--- config.mk ---
export PLATFORM = ihp-sg13g2
export DESIGN_NAME = coin_payout
export DESIGN_NICKNAME = d
export VERILOG_FILES = /design/src/rtl/coin_payout.sv
export SDC_FILE = /design/constraint.sdc
export NUM_CORES = 1
export LEC_CHECK = 0
export BUFFER_PORTS_ARGS = -buffer_cell sg13g2_buf_2
export CAP_MARGIN = 5
export CORE_ASPECT_RATIO = 1.2
export CORE_MARGIN = 20
export CORE_UTILIZATION = 55
export DETAILED_ROUTE_END_ITERATION = 12
export PLACE_DENSITY_LB_ADDON = 0.25
export SLEW_MARGIN = 20
export SYNTH_ARGS = -nofsm -noshare
export SYNTH_HDL_FRONTEND = slang
export SYNTH_SLANG_ARGS = --single-unit
--- constraint.sdc ---
create_clock -name clk -period 2.95 [get_ports clk]
set_input_delay 0.295 -clock clk [delete_from_list [all_inputs] [get_ports clk]]
set_output_delay 0.295 -clock clk [all_outputs]
set_load 0.01 [all_outputs]
--- src/rtl/coin_payout.sv ---
// coin_payout
// Change-dispensing back end. Accepts a change amount (cents, 5-cent units),
// pays it out greedily as 20/10/5 coins through a one-coin-at-a-time
// valid/ack handshake to the hopper, and tracks per-denomination tube counts.
//
// Ports:
//   clk, reset        clock, asynchronous active-high reset
//   req_valid         change request valid (accepted only while req_ready)
//   req_amount        amount to pay out
//   req_ready         high in IDLE only
//   coin_out          coin being paid: 01=5, 10=10, 11=20, 00=none
//   coin_valid        coin_out valid, held until coin_ack
//   coin_ack          hopper released the coin (ignored outside EMIT)
//   done              one-cycle pulse at end of payout
//   short             with done: a remainder was left unpaid
//   remaining         unpaid amount, held until the next request is accepted
//   refill_valid      one coin inserted into a tube
//   refill_coin       denomination of the refill coin (coin_out encoding)
//   refill_overflow   one-cycle pulse: refill into a full tube was discarded
//   tube_empty        bit0=5, bit1=10, bit2=20 tube is empty
//   low_change        any tube count <= LOW_THRESH
module coin_payout #(
    parameter int TUBE_INIT  = 10,
    parameter int TUBE_MAX   = 15,
    parameter int LOW_THRESH = 2,
    parameter int AMT_W      = 8
) (
    input  logic             clk,
    input  logic             reset,
    input  logic             req_valid,
    input  logic [AMT_W-1:0] req_amount,
    output logic             req_ready,
    output logic [1:0]       coin_out,
    output logic             coin_valid,
    input  logic             coin_ack,
    output logic             done,
    output logic             short,
    output logic [AMT_W-1:0] remaining,
    input  logic             refill_valid,
    input  logic [1:0]       refill_coin,
    output logic             refill_overflow,
    output logic [2:0]       tube_empty,
    output logic             low_change
);

    localparam int CNT_W = $clog2(TUBE_MAX + 1);

    typedef enum logic [1:0] {IDLE, SELECT, EMIT, DONE} state_t;

    state_t           state_reg;
    logic [AMT_W-1:0] rem_reg;
    logic [AMT_W-1:0] remaining_reg;
    logic [1:0]       coin_out_reg;
    logic             coin_valid_reg;
    logic             done_reg;
    logic             short_reg;

    // Tube index gi holds the coin whose code is gi+1 (0=5, 1=10, 2=20).
    logic [CNT_W-1:0] tube_cnt [3];
    logic [2:0]       tube_dec;
    logic [2:0]       tube_inc;
    logic [2:0]       tube_low;
    logic [2:0]       tube_ovf;
    logic [1:0]       pick_code;

    function automatic logic [AMT_W-1:0] coin_value(input logic [1:0] code);
        case (code)
            2'b01:   coin_value = AMT_W'(5);
            2'b10:   coin_value = AMT_W'(10);
            2'b11:   coin_value = AMT_W'(20);
            default: coin_value = '0;
        endcase
    endfunction

    generate
        for (genvar gi = 0; gi < 3; gi++) begin : g_tube
            logic [CNT_W-1:0] cnt_reg;
            logic             ovf_reg;

            // The decrement is tied to the coin actually being emitted, so a
            // tube is never decremented below zero: it was non-empty at pick
            // time and nothing else removes coins.
            assign tube_dec[gi] = (state_reg == EMIT) && coin_ack &&
                                  (coin_out_reg == 2'(gi + 1));
            assign tube_inc[gi] = refill_valid && (refill_coin == 2'(gi + 1));

            always_ff @(posedge clk or posedge reset) begin
                if (reset) begin
                    cnt_reg <= CNT_W'(TUBE_INIT);
                    ovf_reg <= 1'b0;
                end else begin
                    ovf_reg <= 1'b0;
                    // Simultaneous refill and payout cancel: the refill lands
                    // in the slot just vacated, so it can never overflow.
                    if (tube_inc[gi] && !tube_dec[gi]) begin
                        if (cnt_reg < CNT_W'(TUBE_MAX))
                            cnt_reg <= cnt_reg + 1'b1;
                        else
                            ovf_reg <= 1'b1;
                    end else if (tube_dec[gi] && !tube_inc[gi]) begin
                        cnt_reg <= cnt_reg - 1'b1;
                    end
                end
            end

            assign tube_cnt[gi]   = cnt_reg;
            assign tube_ovf[gi]   = ovf_reg;
            assign tube_empty[gi] = (cnt_reg == '0);
            assign tube_low[gi]   = (cnt_reg <= CNT_W'(LOW_THRESH));
        end
    endgenerate

    // Greedy choice: largest coin that fits the remainder and is in stock.
    always_comb begin
        pick_code = 2'b00;
        if (rem_reg >= AMT_W'(20) && tube_cnt[2] != '0)
            pick_code = 2'b11;
        else if (rem_reg >= AMT_W'(10) && tube_cnt[1] != '0)
            pick_code = 2'b10;
        else if (rem_reg >= AMT_W'(5) && tube_cnt[0] != '0)
            pick_code = 2'b01;
    end

    always_ff @(posedge clk or posedge reset) begin
        if (reset) begin
            state_reg      <= IDLE;
            rem_reg        <= '0;
            remaining_reg  <= '0;
            coin_out_reg   <= 2'b00;
            coin_valid_reg <= 1'b0;
            done_reg       <= 1'b0;
            short_reg      <= 1'b0;
        end else begin
            done_reg <= 1'b0;
            case (state_reg)
                IDLE: begin
                    if (req_valid) begin
                        rem_reg       <= req_amount;
                        short_reg     <= 1'b0;
                        remaining_reg <= '0;
                        state_reg     <= SELECT;
                    end
                end
                SELECT: begin
                    if (pick_code != 2'b00) begin
                        coin_out_reg   <= pick_code;
                        coin_valid_reg <= 1'b1;
                        state_reg      <= EMIT;
                    end else begin
                        done_reg      <= 1'b1;
                        short_reg     <= (rem_reg != '0);
                        remaining_reg <= rem_reg;
                        state_reg     <= DONE;
                    end
                end
                EMIT: begin
                    if (coin_ack) begin
                        rem_reg        <= rem_reg - coin_value(coin_out_reg);
                        coin_out_reg   <= 2'b00;
                        coin_valid_reg <= 1'b0;
                        state_reg      <= SELECT;
                    end
                end
                DONE: begin
                    state_reg <= IDLE;
                end
                default: begin
                    state_reg <= IDLE;
                end
            endcase
        end
    end

    assign req_ready       = (state_reg == IDLE);
    assign coin_out        = coin_out_reg;
    assign coin_valid      = coin_valid_reg;
    assign done            = done_reg;
    assign short           = short_reg;
    assign remaining       = remaining_reg;
    assign refill_overflow = |tube_ovf;
    assign low_change      = |tube_low;

endmodule
# ---- After elaboration in Yosys (flattened, before gate mapping)
# Cells that the tools add are included.
dict set report word_totals {
  reg_bits 38
  output_inout_bits 19
  word_cells 133
}
dict set report op_classes {
  add_sub_neg 7
  magnitude_cmp 9
  n_eq_ne 16
  mux 42
  reduce_logical 46
}
# cell n
set op_table {}
lappend op_table {{two-way mux 8 bit} 6}
lappend op_table {{two-way mux 4 bit} 9}
lappend op_table {{one-hot mux 8 bit (2 select lines)} 2}
lappend op_table {{logical AND 1 bit} 16}
lappend op_table {{one-hot mux 5 bit (3 select lines)} 1}
lappend op_table {{two-way mux 1 bit} 14}
lappend op_table {{nonzero test 2 bit} 7}
lappend op_table {{adder 4 x 1 -> 4 bit, second input constant} 3}
lappend op_table {{equality test 2 bit, second input constant} 6}
lappend op_table {{<= comparator 4 x 2 -> 1 bit, second input constant} 3}
lappend op_table {{zero test 4 bit} 3}
lappend op_table {{less-than comparator 4 bit, second input constant} 3}
lappend op_table {{two-way mux 2 bit} 6}
lappend op_table {{nonzero test 4 bit} 3}
lappend op_table {{subtractor 4 x 1 -> 4 bit, second input constant} 3}
lappend op_table {{AND reduction 3 bit} 3}
lappend op_table {{>= comparator 8 x 3 -> 1 bit, second input constant} 1}
lappend op_table {{>= comparator 8 x 4 -> 1 bit, second input constant} 1}
lappend op_table {{>= comparator 8 x 5 -> 1 bit, second input constant} 1}
lappend op_table {{!= test 2 bit, second input constant} 4}
lappend op_table {{one-hot mux 2 bit (4 select lines)} 1}
lappend op_table {{AND reduction 2 bit} 4}
lappend op_table {{nonzero test 8 bit} 1}
lappend op_table {{subtractor 8 bit} 1}
lappend op_table {{7 further kinds} 18}

# ---- Depth between registers and ports, before layout
# Gate-level depths: netlist of run 1.
dict set report logic_depth {
  word_depth 8
  ltp_mapped 8
  ltp_nobuf 5
}

# ---- Worst setup path after synthesis of run 1
# OpenSTA, ideal clock, no wires.
dict set report synth_timing {
  kind {register to register}
  start {register rem_reg[4]}
  end {register remaining_reg[1], in the netlist remaining[1]}
  setup_ps 122
  arrival_time_ps 1199
  required_time_ps 2828
  setup_slack_ps 1629
  path_stages_with_launch 8
  path_buffers 2
  path_cell_list {dfrbpq_1 nor4_2 nand3_1 a221oi_1 buf_4 and2_2 buf_8 mux2_1}
}
dict set report synth_between {
  elab_chain_len 8
  word_cells_on_any_way 12
}
# item line
set synth_rtl {}
lappend synth_rtl {{start: declaration} 51} ;# logic [AMT_W-1:0] rem_reg;
lappend synth_rtl {{start signal: assignment} 138} ;# rem_reg <= req_amount;
lappend synth_rtl {{start signal: assignment} 158} ;# rem_reg <= rem_reg - coin_value(coin_out_reg);
lappend synth_rtl {{>= comparator 8 x 3 -> 1 bit} 120} ;# else if (rem_reg >= AMT_W'(5) && tube_cnt[0] != '0)
lappend synth_rtl {{logical AND 1 bit} 120}
lappend synth_rtl {{two-way mux 1 bit} 120}
lappend synth_rtl {{two-way mux 2 bit} 118} ;# else if (rem_reg >= AMT_W'(10) && tube_cnt[1] != '0)
lappend synth_rtl {{two-way mux 2 bit *} 116} ;# if (rem_reg >= AMT_W'(20) && tube_cnt[2] != '0)
lappend synth_rtl {{nonzero test 2 bit *} 145} ;# if (pick_code != 2'b00) begin
lappend synth_rtl {{!= test 2 bit (no source line) *} n/a}
lappend synth_rtl {{AND reduction 3 bit (no source line) *} n/a}
lappend synth_rtl {{end signal: assignment} 152} ;# remaining_reg <= rem_reg;
lappend synth_rtl {{end: declaration} 52} ;# logic [AMT_W-1:0] remaining_reg;
# Mark *: on every way between the ends. The rest lies on a longest branch, timed or not.
# A chain may end at the register's enable or synchronous reset.

# ---- Final worst setup path of run 1
dict set report layout_timing {
  start {register rem_reg[4]}
  end {register short_reg, in the netlist short}
}
dict set report layout_between {
  elab_chain_len 8
  word_cells_on_any_way 15
}
# item line
set layout_rtl {}
lappend layout_rtl {{>= comparator 8 x 3 -> 1 bit} 120}
lappend layout_rtl {{logical AND 1 bit} 120}
lappend layout_rtl {{two-way mux 1 bit} 120}
lappend layout_rtl {{two-way mux 2 bit} 118}
lappend layout_rtl {{two-way mux 2 bit} 116}
lappend layout_rtl {{nonzero test 2 bit} 145}
lappend layout_rtl {{!= test 2 bit (no source line)} n/a}
lappend layout_rtl {{AND reduction 3 bit (no source line)} n/a}
lappend layout_rtl {{end signal: assignment} 151} ;# short_reg <= (rem_reg != '0);
lappend layout_rtl {{end: declaration} 56} ;# logic short_reg;
# Several ways; a longest one is shown, not always the timed one. The select of a mux whose other input is x is not followed.

==> results of run 1 <==
-- final cells by class --
class                   count  area, µm²  area share
clock inverters             2       10.9     0.00222
clock buffers               9        131      0.0266
multi-input cells         240       2360       0.480
inverters                  17       92.5      0.0188
flip-flops and latches     38       1860       0.379
repair buffers             55        459      0.0935
-- stage by stage --
step | util | instance area (µm²) | std cells | worst slack (ns)
after floorplan | - | 4470 | 310 | 1.63
after global placement | 0.615 | 4770 | 350 | 1.44
after detailed placement | 0.615 | 4770 | 350 | 1.38
after CTS | 0.633 | 4910 | 361 | 1.37
after global routing | 0.633 | 4910 | 361 | 1.24
final | 0.633 | 4910 | 361 | 1.34
-- per-layer routing --
metal	vias to the layer above	GRT usage	routed length [µm]	part of all wire
Metal1	1238	-	-	-
Metal2	1072	0.168	4270	0.50
Metal3	61	0.115	3880	0.46
Metal4	2	0.00324	350	0.041
Metal5	-	0	3	0.00035
-- how the worst max path moves through the flow --
stage | from | endpoint | cells past startpoint
2_1_floorplan | rem_reg[4] | remaining[1] | 7
3_3_place_gp | rem_reg[4] | short | 6
3_5_place_dp | rem_reg[4] | short | 6
4_1_cts | rem_reg[4] | short | 6
5_1_grt | rem_reg[4] | short | 6
6_report | rem_reg[4] | short | 6
-- power groups by stage --
| stage | clock network (W) | logic, W | registers, W |
|---|---|---|---|
| CTS | 0.000237 | 0.000629 | 0.00102 |
| global route | 0.000256 | 0.000701 | 0.00104 |
| floorplan | 0 | 0.000494 | 0.000985 |
| global placement | 0 | 0.000611 | 0.00102 |
| detailed placement | 0 | 0.000625 | 0.00103 |
| finish | 0.000232 | 0.000639 | 0.00102 |
-- cell usage after synthesis, drive strengths merged --
| cell | number |
|---|---|
| a22oi | 7 |
| mux2 | 6 |
| nor3 | 13 |
| o21ai | 31 |
| and2 | 13 |
| nor4 | 5 |
| a21o | 10 |
| a21oi | 23 |
| dfrbpq | 38 |
| buf | 15 |
| nor2b | 15 |
| inv | 17 |
| nor2 | 22 |
| or4 | 2 |
| nand4 | 7 |
| and3 | 2 |
| nand3 | 19 |
| and4 | 4 |
| nand2b | 13 |
| or2 | 4 |
| nand2 | 26 |
| or3 | 3 |
| a221oi | 8 |
| nand3b | 7 |
-- worst max-delay path, stage by stage (launching register included) --
cell	delay (ns)
dfrbpq_1	0.24
nor4_2	0.25
nand3_1	0.19
a221oi_1	0.30
and2_2	0.21
buf_1	0.12
mux2_1	0.17
-- kinds of logic (layout without fill, tap and decap cells) --
family | Yosys count | count (layout) | synth area share
AO/OA/AOI/OAI | 79 | 79 | 0.181
AND/OR/NAND/NOR | 155 | 155 | 0.322
multiplexers | 6 | 6 | 0.0244
buffers and inverters | 32 | 83 | 0.0557
flip-flops | 38 | 38 | 0.417
==> flow_summary.yaml, run 1 <==
run_status:
  status: "finished clean"
clock_tree:
  hold_buffers: 0
  cts_num_sinks: 38
  tritoncts: "built"
  cts_resized: 0
  cts_buffer_depth: 2
  cts_buffers: 9
  clk_pin_slew_worst_paths_ns: 0.04
  cts_setup_buffers: 0
  clock-root-buffer: "buf_4"
  insertion_delay_ns: 0.23
  htree_levels: 3
min_path:
  min_to: "state_reg[1]"
  holdPathStages: 2
  hold_start: "coin_ack"
  hold_path.class: "in -> reg"
grt:
  grt_pass1_wl_mm: 13.7
  grtUsageTotal: 0.0703
  antenna_found_initial: 0
  grt_max_degree: 9
  overflow: 0
  grt_pass1_vias: 2347
logic_synthesis:
  syn_area_um2: 4470
  yosys_register_bits: 38
  synthDistinctLibCells: 31
  synth_nets: 325
  yosys.area.top_type: "dfrbpq_1"
  postSynthAreaPerCell_um2: 14.4
  ys_seq_area_frac: 0.417
  ys_warn_count: 1
  synth_top_area_frac: 0.417
  synthCells: 310
  synth_area_leaders: "dfrbpq_1 42%, o21ai_1 6.3%, a21oi_1 4.7%, nand2_1 4.2%, nand3_1 3.9%"
route:
  ant_nets: 0
  via_per_inst: 6.57
  drt_first_iter_violations: 263
  avgRoutedWirePerCell_um: 23.5
  drc: 0
  via_count: 2373
  postRouteWirelength_mm: 8.50
  firstDrtPassIters: 4
pwr:
  power_w: 0.00189
  p_clk_frac: 0.123
  vdd_drop_max_mv: 4.18
  p_leak_nw: 196
  p_int_w: 0.00126
  switchingPower_w: 0.000630
  swShare: 0.333
  seq_power_share: 0.539
  power_frac_comb: 0.338
  cellPowerDensity_nw_per_um2: 385
sta:
  relSlewSlack: 0.865
  finalSetupTns_ns: 0
  grt_setup_unrepaired: "false"
  setup_viol: 0
  timing.hold.ws_ns: 0.267
  final-hold-violation-count: 0
  period_share: 0.546
  slew_violations: 0
  fmax_ghz: 0.621
  tightest_slew_ns: 0.338
  clock-skew-final_ns: 0.00618
  fin_crit_ns: 1.61
  drv_fanout: 0
layout:
  final_common_cell: "dfrbpq_1"
  layout-drive-gt1-share: 0.130
  nFillCells: 436
  syn_to_final_growth_pct: 9.96
  final_nets: 376
  largest_reg_flops: 12
  insertedDiodeCount: 0
  final_cell_mix: "38 x dfrbpq_1, 33 x buf_2, 31 x o21ai_1, 26 x nand2_1, 23 x a21oi_1"
die:
  die-area_um2: 17000
  rows: 25
  tap-cell-count: 0
  initial_utilization: 0.576
  design.core.area_um2: 7760
  fp.dieW_um: 122
  ios: 34
  fp.dieH_um: 139
worst_setup_path:
  r2r-start: "rem_reg[4]"
  rrSetupSlack_ns: 1.34
  r2r_cells: 6
  r2r-end: "short"
  crit_type: "reg -> reg"
  crit_required_ns: 3.06
  cp-start-kind: "flop"
  cp_max_fo: 7
  arrival_ns: 1.72
  endpoint_kind: "flop"
placement:
  gp_congestion: 0.493
  place_hpwl_mm: 6.57
  io_buffers: 33
flow_run:
  maxCapViolCount: 0
(Power assumes the default switching activity.)
==> inputs of run 2 (changes only) <==
- CORE_UTILIZATION: 55 -> 53
- clock period: 2.95 -> 1.4 ns (I/O delays scaled with it)
==> run 2 against run 1 <==
Effect of this change:
- wire length grew 3.0%
- sequential power rose by 100%
- clock power increased by 110%
- count of clock-buffer cells in the layout unchanged
- die area increased by 2.6%
- register-to-register slack got worse by 1.2 ns
- hold slack got worse by 0.13 ns
- global-route usage grew 0.061 points
- largest power group unchanged
- highest routed layer is now Metal4
==> flow_summary.yaml, run 2 (synthesis gave the netlist of run 1 again) <==
run_status:
  status: "finished clean"
placement:
  dpl_cell_area_um2: 4940
  io_buffers: 33
  gp_congestion: 0.486
  place_hpwl_mm: 6.92
  place_inst: 373
min_path:
  hold_path.class: "in -> reg"
layout:
  final_cell_mix: "47 x buf_1, 38 x dfrbpq_1, 36 x buf_2, 31 x o21ai_1, 26 x nand2_1"
  syn_to_final_growth_pct: 14.7
  insertedDiodeCount: 0
  final_nets: 404
  final_cell_area_um2: 5120
  instances_no_fill: 389
  largest_reg_flops: 12
  layout-drive-gt1-share: 0.131
  postLayoutCoreUtil: 0.649
  final_common_cell: "buf_1"
worst_setup_path:
  slowest_stage: "dfrbpq_1"
  path_cells: "nor4_2, buf_1, a22oi_1, a221oi_1, and2_2, buf_1, o21ai_1"
  critPathMostFrequentCell: "buf_1"
  arrival_ns: 1.40
  crit_type: "reg -> reg"
  cp_max_fo: 7
  endpoint_kind: "flop"
  cp-start-kind: "flop"
  critical_path_buf_inv_count: 2
  crit_family: "compound AO/OA/AOI/OAI gates"
  crit_required_ns: 1.50
  critPathMaxStageDelay_ns: 0.21
clock_tree:
  clk_pin_slew_worst_paths_ns: 0.04
  htree_levels: 3
  hold_buffers: 0
  clock-root-buffer: "buf_4"
  cts_num_sinks: 38
  cts_buffers: 9
  insertion_delay_ns: 0.23
  tritoncts: "built"
  cts_buffer_depth: 2
sta:
  setup_viol: 0
  drv_fanout: 0
  slew_violations: 0
  finalSetupTns_ns: 0
  period_share: 0.928
  relSlewSlack: 0.878
  final-hold-violation-count: 0
  fin_crit_ns: 1.30
  fmax_ghz: 0.769
  grt_setup_unrepaired: "false"
  clock-skew-final_ns: 0.00814
  tightest_slew_ns: 0.307
route:
  via_per_inst: 6.32
  route.metal3.wl_mm: 3.93
  wirelength_metal2_mm: 4.52
  ant_nets: 0
  via_count: 2460
  drc: 0
  firstDrtPassIters: 4
  postRouteWirelength_mm: 8.75
  wl_metal4_um: 301
  avgRoutedWirePerCell_um: 22.5
  drt_first_iter_violations: 151
die:
  tap-cell-count: 0
  design.core.area_um2: 7890
  initial_utilization: 0.566
  rows: 25
  die-area_um2: 17400
  ios: 34
  fp.dieH_um: 141
  fp.dieW_um: 124
flow_run:
  maxCapViolCount: 0
grt:
  grtUsageTotal: 0.0709
  antenna_found_initial: 0
  overflow: 0
  grt_max_degree: 9
  grt_pass1_vias: 2424
  grt_pass1_wl_mm: 14.0
pwr:
  p_leak_nw: 195
  cellPowerDensity_nw_per_um2: 802
  vdd_drop_max_mv: 4.76
-- run 2: path summary, 6_finish.rpt --
| check | from | end | slack (ns) | cells after the start |
|---|---|---|---|---|
| hold reg to reg | remaining[2] | remaining[2] | 0.29 | 2 |
| hold / removal | coin_ack | state_reg[1] | 0.13 | 2 |
| setup reg to reg | rem_reg[5] | remaining[4] | 0.10 | 7 |
| min in group asynchronous | reset | remaining[5] | 0.17 | 2 |
| setup / recovery | rem_reg[5] | remaining[4] | 0.10 | 7 |
| max in group asynchronous | reset | g_tube[1].cnt_reg[2] | 0.78 | 4 |
-- run 2: timing repair --
action / 4_1_cts / 5_1_grt
endpoints found under the setup margin: 0 / 8
resized for setup: 0 / 2
setup buffers: 0 / 5
-- run 2: worst reg2reg max path: cells and delay by family, from the launching register on --
kind | cells | stage delay [ns]
flops | 1 | 0.21
compound gates | 3 | 0.35
simple gates | 2 | 0.33
buf+inv | 2 | 0.29
-- run 2: per-layer routing --
metal,up-vias,global-route usage,part of all wire
Metal5,-,0,0
Metal4,0,0.00191,0.034
Metal3,60,0.112,0.45
Metal2,1110,0.179,0.52
Metal1,1290,-,-
-- run 2: report_power, final --
part,switching (W),internal [W],total (W)
combinational,0.000915,0.000630,0.00154
clock,0.000240,0.000240,0.000480
sequential,0.000210,0.00187,0.00208
-- run 2: cell type report --
type,instances,area [µm²]
multi-input cells,240,2360
clock buffers,9,131
repair buffers,83,668
clock inverters,2,10.9
flip-flops and latches,38,1860
fillers,430,2770
inverters,17,92.5
-- run 2: stage by stage --
| step | power [W] | hold slack (ns) | setup WS (ns) |
|---|---|---|---|
| 2_1_floorplan | 0.00312 | 0.223 | 0.0789 |
| 3_3_place_gp | 0.00354 | 0.284 | 0.151 |
| 3_5_place_dp | 0.00359 | 0.285 | 0.109 |
| 4_1_cts | 0.00408 | 0.111 | 0.0937 |
| 5_1_grt | 0.00435 | 0.111 | 0.0143 |
| 6_report | 0.00410 | 0.134 | 0.100 |
==> inputs of run 3 (changes only) <==
--- a/config.mk
+++ b/config.mk
@@ -13,4 +13,5 @@
 export DETAILED_ROUTE_END_ITERATION = 12
 export PLACE_DENSITY_LB_ADDON = 0.25
+export RECOVER_POWER = 25
 export SLEW_MARGIN = 20
 export SYNTH_ARGS = -nofsm -noshare
==> constraint.sdc (replaced) <==
create_clock -name clk -period 1.4 [get_ports clk]
set_input_delay 0.14 -clock clk [delete_from_list [all_inputs] [get_ports clk]]
set_output_delay 0.14 -clock clk [all_outputs]
set_load 0.005 [all_outputs]
==> run 3 against run 2 <==
Effect of this change:
- cell count decreased by 1.3%
- flip-flop and latch count unchanged
- sequential power about the same
- total power decreased by 1.5%
- combinational power decreased by 3%
==> flow_summary.yaml, run 3 (synthesis gave the netlist of run 1 again) <==
grt:
  antenna_found_initial: 0
  grt_max_degree: 9
  overflow: 0
  grt_pass1_wl_mm: 13.3
  grtUsageTotal: 0.0675
  grt_pass1_vias: 2293
placement:
  gp_congestion: 0.486
  io_buffers: 33
  place_hpwl_mm: 6.76
  dpl_cell_area_um2: 4940
  post-place-ws_ns: 0.102
sta:
  relSlewSlack: 0.870
  tightest_slew_ns: 0.327
  finalSetupTns_ns: 0
  worst_slack_ns: 0.113
  fin_crit_ns: 1.29
  period_share: 0.920
  drv_fanout: 0
  timing.hold.ws_ns: 0.113
  fmax_ghz: 0.777
  clock-skew-final_ns: 0.00789
  final-hold-violation-count: 0
  slew_violations: 0
  setup_viol: 0
  grt_setup_unrepaired: "false"
layout:
  nFillCells: 429
  insertedDiodeCount: 0
  largest_reg_flops: 12
  layout-drive-gt1-share: 0.130
  final_nets: 399
  final_cell_mix: "42 x buf_1, 38 x dfrbpq_1, 36 x buf_2, 31 x o21ai_1, 26 x nand2_1"
  final_common_cell: "buf_1"
  final_cell_area_um2: 5080
  syn_to_final_growth_pct: 13.8
  postLayoutCoreUtil: 0.644
worst_setup_path:
  cp_max_fo: 7
  arrival_ns: 1.37
  rrSetupSlack_ns: 0.11
  r2r_cells: 5
  crit_required_ns: 1.48
  timing.critical_path.from: "state_reg[1]"
  critPathMaxStageDelay_ns: 0.25
  crit_type: "reg -> reg"
  endpoint_kind: "flop"
  cp-endpoint: "g_tube[1].cnt_reg[2]"
  path_cells: "nor2b_2, and4_1, nor2b_1, a21oi_1, a221oi_1"
  r2r-start: "state_reg[1]"
  cp-start-kind: "flop"
  slowest_stage: "dfrbpq_1"
  r2r-end: "g_tube[1].cnt_reg[2]"
route:
  avgRoutedWirePerCell_um: 21.8
  firstDrtPassIters: 4
  postRouteWirelength_mm: 8.38
  drc: 0
  via_per_inst: 6.28
  drt_first_iter_violations: 159
  ant_nets: 0
  via_count: 2411
clock_tree:
  tritoncts: "built"
  clk_pin_slew_worst_paths_ns: 0.05
  clock-root-buffer: "buf_4"
  insertion_delay_ns: 0.23
  cts_buffers: 9
  htree_levels: 3
  cts_num_sinks: 38
  cts_buffer_depth: 2
  hold_buffers: 0
die:
  ios: 34
  initial_utilization: 0.566
  rows: 25
  die-area_um2: 17400
  fp.dieH_um: 141
  design.core.area_um2: 7890
  fp.dieW_um: 124
  tap-cell-count: 0
pwr:
  vdd_drop_max_mv: 6.66
  cellPowerDensity_nw_per_um2: 796
  p_leak_nw: 196
run_status:
  status: "finished clean"
min_path:
  hold_path.class: "in -> reg"
flow_run:
  maxCapViolCount: 0
==> run 3: cell count changes in the layout (fill, tap and decap cells not counted) <==
cell	before	now
and2_1	11	12
buf_1	47	42
and2_2	2	1
==> run 3: metrics by stage <==
step,total power [W],std cells
2_1_floorplan,0.00310,310
3_3_place_gp,0.00354,373
3_5_place_dp,0.00357,373
4_1_cts,0.00405,384
5_1_grt,0.00430,384
6_report,0.00404,384
==> run 3: timing repair <==
action | in CTS | in global routing
setup buffers | 0 | 0
resized for setup | 0 | 2
endpoints found under the setup margin | 0 | 5
hold endpoints to repair | 0 | 0
==> run 3: area by class of cell <==
class                           count  area [µm²]  area share
Clock buffer                        9         131      0.0257
Clock inverter                      2        10.9     0.00214
Inverter                           17        92.5      0.0182
Multi-Input combinational cell    240        2360       0.463
Sequential cell                    38        1860       0.366
Timing Repair Buffer               78         631       0.124
==> run 3: metal layers <==
metal | routed length [µm] | vias up | global-route usage
Metal3 | 3770 | 58 | 0.108
Metal1 | - | 1278 | -
Metal4 | 300 | 5 | 0.00136
Metal5 | 19 | - | 0
Metal2 | 4290 | 1070 | 0.169
==> run 3: worst min-delay path by stage <==
stage | start | end | slack, ns | depth (start not counted)
2_1_floorplan | coin_ack | state_reg[1] | 0.22 | 1
3_3_place_gp | remaining[0] | remaining[0] | 0.28 | 2
3_5_place_dp | remaining[0] | remaining[0] | 0.29 | 2
4_1_cts | coin_ack | state_reg[1] | 0.11 | 2
5_1_grt | coin_ack | state_reg[1] | 0.11 | 2
6_report | coin_ack | state_reg[1] | 0.11 | 2
==> run 3: power breakdown <==
part           switching (W)  internal [W]
clock network       0.000239      0.000239
logic               0.000873      0.000616
registers           0.000205       0.00187
total                0.00132       0.00273
==> run 3: worst max-delay path, delay by kind of cell, from the launching register on <==
family,cells,cell delay [ns]
flip-flops,1,0.25
AO/OA/AOI/OAI,2,0.24
AND/OR/NAND/NOR,3,0.66
